===== config.mk =====
export PLATFORM = ihp-sg13g2
export DESIGN_NAME = fir_interp2
export DESIGN_NICKNAME = d
export VERILOG_FILES = /design/src/rtl/fir_interp2.sv
export SDC_FILE = /design/constraint.sdc
export NUM_CORES = 2
export LEC_CHECK = 0
export BUFFER_PORTS_ARGS = -buffer_cell sg13g2_buf_2
export CAP_MARGIN = 30
export CORE_MARGIN = 20
export CORE_UTILIZATION = 35
export DETAILED_ROUTE_END_ITERATION = 8
export GPL_TIMING_DRIVEN = 0
export PLACE_DENSITY_LB_ADDON = 0.08
export SYNTH_ARGS = -nofsm -noshare
export SYNTH_HDL_FRONTEND = slang
export SYNTH_SLANG_ARGS = --single-unit

===== constraint.sdc =====
create_clock -name clk -period 17.49 [get_ports clk]
set_clock_uncertainty 0.1 [all_clocks]
set_input_delay 0 -clock clk [delete_from_list [all_inputs] [get_ports clk]]
set_output_delay 0 -clock clk [all_outputs]
set_load 0.02 [all_outputs]

===== src/rtl/fir_interp2.sv =====
// fir_interp2: 2x polyphase interpolating FIR for the playback path.
// Each accepted Q15 sample yields two filtered Q15 outputs: the even-phase
// sample (h[2k]) followed by the odd-phase sample (h[2k+1]), k = 0..15.
// Two MACs run in parallel for 16 cycles per input sample.
//
// Build option: define FIR_INTERP2_ROUND_EN to round half up before the
// output shift; otherwise the shift truncates (floor).
//
// Handshake: a transfer happens on a rising clk edge where valid and ready
// are both 1. x_in_ready is only 1 in IDLE. y_out, y_out_phase and
// y_out_valid hold stable while y_out_valid=1 and y_out_ready=0.
//
// state_dbg exposes the FSM state (IDLE=0, MAC=1, ROUND=2, SEND_E=3,
// SEND_O=4) for checkers.
module fir_interp2 #(
  parameter int ACC_W     = 38,
  parameter int OUT_SHIFT = 14
) (
  input  logic        clk,
  input  logic        reset_n,
  input  logic [15:0] x_in,
  input  logic        x_in_valid,
  output logic        x_in_ready,
  output logic [15:0] y_out,
  output logic        y_out_valid,
  input  logic        y_out_ready,
  output logic        y_out_phase,
  output logic        sat_pulse,
  output logic [2:0]  state_dbg
);

  typedef enum logic [2:0] {
    IDLE   = 3'd0,
    MAC    = 3'd1,
    ROUND  = 3'd2,
    SEND_E = 3'd3,
    SEND_O = 3'd4
  } state_t;

  localparam logic signed [ACC_W-1:0] MAX_Q15 = ACC_W'(32767);
  localparam logic signed [ACC_W-1:0] MIN_Q15 = -(ACC_W'(32768));
`ifdef FIR_INTERP2_ROUND_EN
  localparam logic signed [ACC_W-1:0] RND_HALF = ACC_W'(1) << (OUT_SHIFT - 1);
`endif

  state_t state;
  state_t state_nxt;

  logic signed [15:0]      hist [16];
  logic signed [ACC_W-1:0] acc_e;
  logic signed [ACC_W-1:0] acc_o;
  logic [3:0]              k;
  logic [15:0]             odd_hold;

  // FSM strobes
  logic accept;
  logic mac_en;
  logic round_en;
  logic send_e_done;
  logic send_o_done;

  // datapath intermediates
  logic signed [15:0]      coef_e;
  logic signed [15:0]      coef_o;
  logic signed [31:0]      prod_e;
  logic signed [31:0]      prod_o;
  logic signed [ACC_W-1:0] prod_e_ext;
  logic signed [ACC_W-1:0] prod_o_ext;
  logic signed [ACC_W-1:0] acc_e_r;
  logic signed [ACC_W-1:0] acc_o_r;
  logic signed [ACC_W-1:0] sh_e;
  logic signed [ACC_W-1:0] sh_o;
  logic [15:0]             res_e;
  logic [15:0]             res_o;
  logic                    clip_e;
  logic                    clip_o;

  // First half of the symmetric 32-tap prototype; the upper half mirrors it,
  // so for idx >= 16 the table index is 31-idx, i.e. the inverted low nibble.
  function automatic logic signed [15:0] coef(input logic [4:0] idx);
    logic [3:0] m;
    m = idx[4] ? ~idx[3:0] : idx[3:0];
    coef = 16'sd0;
    case (m)
      4'd0:  coef = 16'sd1;
      4'd1:  coef = 16'sd24;
      4'd2:  coef = 16'sd75;
      4'd3:  coef = 16'sd91;
      4'd4:  coef = -16'sd28;
      4'd5:  coef = -16'sd249;
      4'd6:  coef = -16'sd300;
      4'd7:  coef = 16'sd91;
      4'd8:  coef = 16'sd700;
      4'd9:  coef = 16'sd732;
      4'd10: coef = -16'sd361;
      4'd11: coef = -16'sd1817;
      4'd12: coef = -16'sd1666;
      4'd13: coef = 16'sd1525;
      4'd14: coef = 16'sd6769;
      4'd15: coef = 16'sd10843;
      default: coef = 16'sd0;
    endcase
  endfunction

  assign state_dbg = state;

  // State register
  always_ff @(posedge clk or negedge reset_n) begin
    if (!reset_n) state <= IDLE;
    else          state <= state_nxt;
  end

  // Next-state logic
  always_comb begin
    state_nxt = state;
    case (state)
      IDLE:    if (x_in_valid && x_in_ready) state_nxt = MAC;
      MAC:     if (k == 4'd15)               state_nxt = ROUND;
      ROUND:                                 state_nxt = SEND_E;
      SEND_E:  if (y_out_ready)              state_nxt = SEND_O;
      SEND_O:  if (y_out_ready)              state_nxt = IDLE;
      default:                               state_nxt = IDLE;
    endcase
  end

  // Output/strobe decode for the datapath
  always_comb begin
    accept      = (state == IDLE) && x_in_valid && x_in_ready;
    mac_en      = (state == MAC);
    round_en    = (state == ROUND);
    send_e_done = (state == SEND_E) && y_out_ready;
    send_o_done = (state == SEND_O) && y_out_ready;
  end

  // Per-tap products for both phases, sign-extended to accumulator width
  always_comb begin
    coef_e     = coef({k, 1'b0});
    coef_o     = coef({k, 1'b1});
    prod_e     = hist[k] * coef_e;
    prod_o     = hist[k] * coef_o;
    prod_e_ext = {{(ACC_W-32){prod_e[31]}}, prod_e};
    prod_o_ext = {{(ACC_W-32){prod_o[31]}}, prod_o};
  end

  // Scale accumulators to Q15 and clip to the 16-bit range
  always_comb begin
`ifdef FIR_INTERP2_ROUND_EN
    acc_e_r = acc_e + RND_HALF;
    acc_o_r = acc_o + RND_HALF;
`else
    acc_e_r = acc_e;
    acc_o_r = acc_o;
`endif
    sh_e   = acc_e_r >>> OUT_SHIFT;
    sh_o   = acc_o_r >>> OUT_SHIFT;
    clip_e = (sh_e > MAX_Q15) || (sh_e < MIN_Q15);
    clip_o = (sh_o > MAX_Q15) || (sh_o < MIN_Q15);
    if (sh_e > MAX_Q15)      res_e = 16'h7fff;
    else if (sh_e < MIN_Q15) res_e = 16'h8000;
    else                     res_e = sh_e[15:0];
    if (sh_o > MAX_Q15)      res_o = 16'h7fff;
    else if (sh_o < MIN_Q15) res_o = 16'h8000;
    else                     res_o = sh_o[15:0];
  end

  // History, accumulators, tap counter and registered outputs
  always_ff @(posedge clk or negedge reset_n) begin
    if (!reset_n) begin
      for (int i = 0; i < 16; i++) hist[i] <= 16'sd0;
      acc_e       <= '0;
      acc_o       <= '0;
      k           <= 4'd0;
      odd_hold    <= 16'd0;
      x_in_ready  <= 1'b0;
      y_out       <= 16'd0;
      y_out_valid <= 1'b0;
      y_out_phase <= 1'b0;
      sat_pulse   <= 1'b0;
    end else begin
      x_in_ready <= (state_nxt == IDLE);
      sat_pulse  <= 1'b0;
      if (accept) begin
        hist[0] <= x_in;
        for (int i = 1; i < 16; i++) hist[i] <= hist[i-1];
        acc_e <= '0;
        acc_o <= '0;
        k     <= 4'd0;
      end
      if (mac_en) begin
        acc_e <= acc_e + prod_e_ext;
        acc_o <= acc_o + prod_o_ext;
        k     <= k + 4'd1;
      end
      if (round_en) begin
        odd_hold    <= res_o;
        y_out       <= res_e;
        y_out_valid <= 1'b1;
        y_out_phase <= 1'b0;
        sat_pulse   <= clip_e | clip_o;
      end
      if (send_e_done) begin
        y_out       <= odd_hold;
        y_out_phase <= 1'b1;
      end
      if (send_o_done) begin
        y_out_valid <= 1'b0;
        y_out_phase <= 1'b0;
      end
    end
  end

endmodule


* Word-level counts from Yosys, hierarchy flattened
Memories as Yosys holds them, arrays and structs flattened. Cells that the tools add are included.
Word-level totals: memory bits (read-only) 512, bits in latches 0, word-level logic and storage cells 87, input bits 20, register bits after elaboration 375, memory bits (writable) 0, output and inout port bits 23, memories kept 2
Operators by class: muxes and demuxes 27, equality and inequality tests 5, add/sub/neg operators 3, magnitude comparators 5, divide/modulo/power cells 0, reduce and logical (&&, ||, !) cells 13, multipliers 2, shift-type cells 0, bitwise gates (word level) 4
Memories:
- (name not given) | depth 16, bits a word 16, read ports 1, clocked after Yosys merged registers in 0, wr ports 0, line 84 | case (m)
- (name not given) | depth 16, bits a word 16, read ports 1, clocked after Yosys merged registers in 0, wr ports 0, line 84
Operators with widths (number):
- $mux 16 | 8
- $mux 38 | 3
- $add 38x32->38 | 2
- $bmux 16 s4 | 1
- $mul 16x16->32 | 2
- $gt 24x16->1 const B | 2
- $lt 24x16->1 const B | 2
- $mux 4 | 4
- $pmux 3 s5 | 1
- $mux 3 | 4
- $not 4->4 | 2
- $eq 3x2->1 const B | 2
- $logic_not 3->1 | 2
- $mux 1 | 6
- $reduce_bool 2->1 | 3
- $ge 5x5->1 const B | 1
- $logic_and 1x1->1 | 5
- $not 4->5 | 1
- $add 4x1->4 const B | 1
- $eq 4x4->1 const B | 1
- $eq 3x1->1 const B | 1
- $eq 3x3->1 const B | 1
- $reduce_bool 3->1 | 1
- $logic_or 1x1->1 | 2
- $or 1x1->1 | 1

* Logic depth before layout (Yosys ltp)
word-level depth 7, mapped depth 57, gate-level depth less buffers 39

* Worst setup path before layout
OpenSTA, ideal clock, no wires.
path kind register to register, from register k[1], to register acc_e[37], required time 17263 ps, period minus slack after synthesis 5933 ps, arrival time 5706 ps, library setup time 127 ps, stages on the path, launching flop included 54, path slack 11557 ps, path buffers 14, cell sequence dfrbpq_1 > buf_16 > buf_16 > buf_16 > mux2_1 > o21ai_1 > buf_1 > nor4_2 > o21ai_1 > buf_1 > a21oi_1 > or3_1 > buf_1 > a221oi_1 > or4_1 > buf_1 > xor2_1 > xor2_1 > (+18 left out) > o21ai_1 > a21oi_1 > o21ai_1 > a221oi_1 > buf_2 > o21ai_1 > buf_4 > o21ai_1 > a221oi_1 > buf_4 > o21ai_1 > a21o_2 > buf_8 > a221oi_1 > nand3b_1 > and3_2 > nor3_1 > nand3b_1
Between the ends: longest elaborated chain between the ends 7, elaborated cells between the ends (all ways) 10, classes of those cells 1 x add/sub; 1 x mul; 5 x mux; 2 x bitwise; 1 x memory
Ends and longest elaborated chain:
- start: declaration | line 52 | logic [3:0] k;
- start signal: assignment | line 192 | k <= k + 4'd1;
- $not 4->5 (implied by the code) | line 139 | prod_e = hist[k] * coef_e;
- $bmux 16 s4 | line 139
- $mux 16 (implied by the code) (2 in a row) | line 139
- $mul 16x16->32 * | line 139
- $add 38x32->38 * | line 190 | acc_e <= acc_e + prod_e_ext;
- $mux 38 * | line 189 | if (mac_en) begin
- end signal: assignment | line 190
- end: declaration | line 50 | logic signed [ACC_W-1:0] acc_e;
Every way passes the cells marked *; elsewhere a longest branch is shown, timed or not. The select of a mux whose other input is x is not followed. A chain may end at the register's enable or synchronous reset.

* Worst setup path in the final report
Same ends and word-level chain as after synthesis.

==> metrics.md <==
| Metric | Value |
|---|---|
| Post-synth top cells | `xnor2_1 (913), o21ai_1 (906), nand2_1 (811)` |
| Pin count of the biggest net entering global routing | `9` |
| Metal3 usage | `23.27%` |
| Critical-path top delay cell | `nand4_1` |
| Metal4 Use GR | `1.885%` |
| Layout Area Growth over Synthesis | `7.007%` |
| Global route hottest layer | `Metal2` |
| Sequential-to-total area share from yosys stat | `19.27%` |
| CP Launch Type | `flip-flop` |
| Vias per Instance | `6.895` |
| Failing checks | `fanout limit` |
| Worst-Skew Late Latency | `0.35 ns` |
| DP Wirelength | `295600 microns` |
| Final ANT Viol Nets | `0` |
| Yosys top cell area share | `19.27%` |
| Worst path max stage delay | `0.69 ns` |
| Ratio of final minimum period to clock period | `67.04%` |
| Minimum clock period | `11.72 ns` |
| Crit. Startpoint | `k[1]$_DFFE_PN0P_` |
| First-pass GRT wire length | `479000 microns` |
| Routed WL | `350200 microns` |
| #FFs+latches synth | `375` |
| Most frequent cell after synthesis | `xnor2_1` |
| Actual slew at the worst max-slew pin | `0.7530 ns` |
| Starting Density | `35.28%` |
| Unique masters post-synth | `42` |
| Setup CP Type | `flip-flop to flip-flop` |
| CTS buffer count | `56` |
| MaxCap Viol Count | `0` |
| Tap cells | `0` |
| Max Clk Rate | `85.29 MHz` |
| Net count after synthesis | `7818` |
| Gate Count Post-Synth | `7798` |
| Synth top area cells | `dfrbpq_1 (19%), xnor2_1 (14%), o21ai_1 (8.6%)` |
| Max-fanout violation count | `1` |
| Fillers | `18030` |
| Rel. slew slack | `69.97%` |
| Grt ovf | `0` |
| End-of-flow core utilization | `37.76%` |
| I/O pin count | `43` |
| Syn. warnings | `1` |
| Die Height | `561.9 microns` |
| Wire per inst | `41.77 microns` |
| DRT iter0 DRCs | `4753` |
| Post-cts sizing count | `0` |
| Global routing Metal2 resource utilization | `30.44%` |
| Clk sinks | `375` |
| Core area | `0.2702 sq mm` |
| Status | `complete, but fails checks` |
| Initial antenna violation count | `4` |
| Synth area leader | `dfrbpq_1` |
| RSZ-0062 raised after global routing | `false` |
| Finished Layout Cells | `8385` |
| Die ar. | `0.3158 sq mm` |
| Share of layout cells above drive strength 1 | `5.309%` |
| Final Slew Violations | `0` |
| Port Buffer Count | `41` |
| CTS clk-pin slew, worst paths | `0.03 ns` |
| Die width | `561.9 microns` |
| Worst EP arrival | `11.82 ns` |
| Drt drc | `0` |
| Final Hold Vio Count | `0` |
| Primary FF master, synth | `dfrbpq_1` |
| Rows | `137` |
| Class of the worst hold path | `input pin to flip-flop` |
| Final Net Count | `8402` |
| Worst flop-to-flop path startpoint | `k[1]$_DFFE_PN0P_` |
| H-tree depth | `3` |
| Final setup vio count | `0` |
| CP max FO | `8` |
| GRT Util Overall | `13.80%` |
| Hold path start | `x_in[2]` |
| Drt pass-1 iters | `5` |
| CTS tree | `done` |
| Req. time, crit path | `17.59 ns` |
| Vias in the first global route | `55340` |
| RePlAce Congestion | `0.5832` |
| Setup crit end kind | `flip-flop` |
| DR vias | `57820` |
| Mapped Area | `0.09534 sq mm` |
| Placed insts | `8304` |
| Setup TNS | `0 ns` |
| CTS max path bufs | `3` |
| CTS root buffer | `buf_16` |
| CP dominant cell by count | `buf_1` |
| Syn avg cell area | `12.23 sq um` |
## per-layer routing
layer	share of wire [%]	routed length (microns)
Metal4	8.6	30280
Metal2	45	156100
Metal3	46	160300
Metal5	1.0	3526
## cell type report
| type | count | area [sq um] | share of cell area, % |
|---|---|---|---|
| Buffer | 1013 | 9223 | 9.040 |
| Clock inverter | 1 | 5.443 | 0.005335 |
| Timing Repair Buffer | 526 | 4073 | 3.993 |
| Antenna cell | 3 | 16.33 | 0.01601 |
| Clock buffer | 57 | 2586 | 2.534 |
| Multi-Input combinational cell | 6206 | 66630 | 65.31 |
| Inverter | 204 | 1119 | 1.097 |
| Sequential cell | 375 | 18370 | 18.01 |
## kinds of logic (layout without fill, tap and decap cells)
family,after synthesis,in the layout,synth area share [%]
XOR/XNOR,1198,1198,18.24
other,0,3,0
multiplexers,419,419,8.437
AO/OA/AOI/OAI,1959,1959,20.33
buffers and inverters,1217,1801,10.85
AND/OR/NAND/NOR,2630,2630,22.87
flip-flops,375,375,19.27
## sequential cells by signal, summed over array words and instances, names as in the netlist
name and cells:
y_out_phase 1, y_out 16, k 4, odd_hold 16, acc_o 38, sat_pulse 1, acc_e 38, y_out_valid 1
state_dbg 3, hist 256, x_in_ready 1
## cells in the final DEF (no fill, tap or decap), types with 5 or more instances in the layout
cell / netlist / layout
nor4_1: 48 / 48
buf_2: 158 / 199
a21o_1: 158 / 158
nand2_2: 6 / 6
nand3b_1: 17 / 17
dfrbpq_1: 375 / 375
or4_1: 19 / 19
nor3_1: 120 / 120
a21oi_2: 6 / 6
a21oi_1: 576 / 576
buf_8: 46 / 46
nor4_2: 7 / 7
buf_1: 724 / 1189
xnor2_1: 913 / 913
nor2_2: 25 / 25
nand2_1: 811 / 811
and4_1: 16 / 16
or2_1: 107 / 107
nor3_2: 5 / 5
and2_1: 119 / 119
xor2_1: 285 / 285
dlygate4sd3_1: 0 / 20
or3_1: 19 / 19
buf_4: 78 / 78
a22oi_1: 190 / 190
nand2b_1: 165 / 165
nor2b_1: 99 / 99
mux4_1: 22 / 22
o21ai_1: 906 / 906
a221oi_1: 121 / 121
nand4_1: 44 / 44
mux2_1: 396 / 396
nand3_1: 233 / 233
inv_1: 201 / 202
buf_16: 7 / 64
nor2_1: 744 / 744
and3_1: 23 / 23
## timing repair
item / in CTS / in global routing
hold buffers: 20 / 0
setup buffers: 0 / 0
endpoints found under the hold margin: 22 / 0
## metrics by stage
| step | hold slack [ns] | setup slack [ns] | instance area, sq um |
|---|---|---|---|
| floorplan | -0.002992 | 11.56 | 95340 |
| global placement | 0.08908 | 8.578 | 95710 |
| detailed placement | 0.08928 | 5.735 | 99090 |
| CTS | 0.003602 | 5.693 | 102000 |
| global route | 0.001695 | 4.862 | 102000 |
| finish | 0.1343 | 5.765 | 102000 |
## critical path: cells and delay by family, from the launching register on
family,cells,cell delay (ns)
DFF,1,0.22
xor gates and xnor gates,6,1.43
buffers and inverters,30,5.65
AOI/OAI and AO/OA,16,2.13
and+or+nand+nor,12,2.03
## worst paths after layout
| check | cells after the start | slack [ns] | end |
|---|---|---|---|
| worst min-delay path | 3 | 0.13 | hist[242]$_DFFE_PN0P_ |
| max in group asynchronous | 8 | 15.30 | hist[195]$_DFFE_PN0P_ |
| min in group asynchronous | 3 | 0.60 | k[2]$_DFFE_PN0P_ |
| worst max-delay path | 64 | 5.77 | acc_e[37]$_DFFE_PN0P_ |
| worst min register to register | 2 | 0.19 | y_out_phase$_DFFE_PN0P_ |
| worst max register to register | 64 | 5.77 | acc_e[37]$_DFFE_PN0P_ |
Power is not shown: default switching activity piles up to over one toggle a cycle in this logic, so the estimate is an artifact.
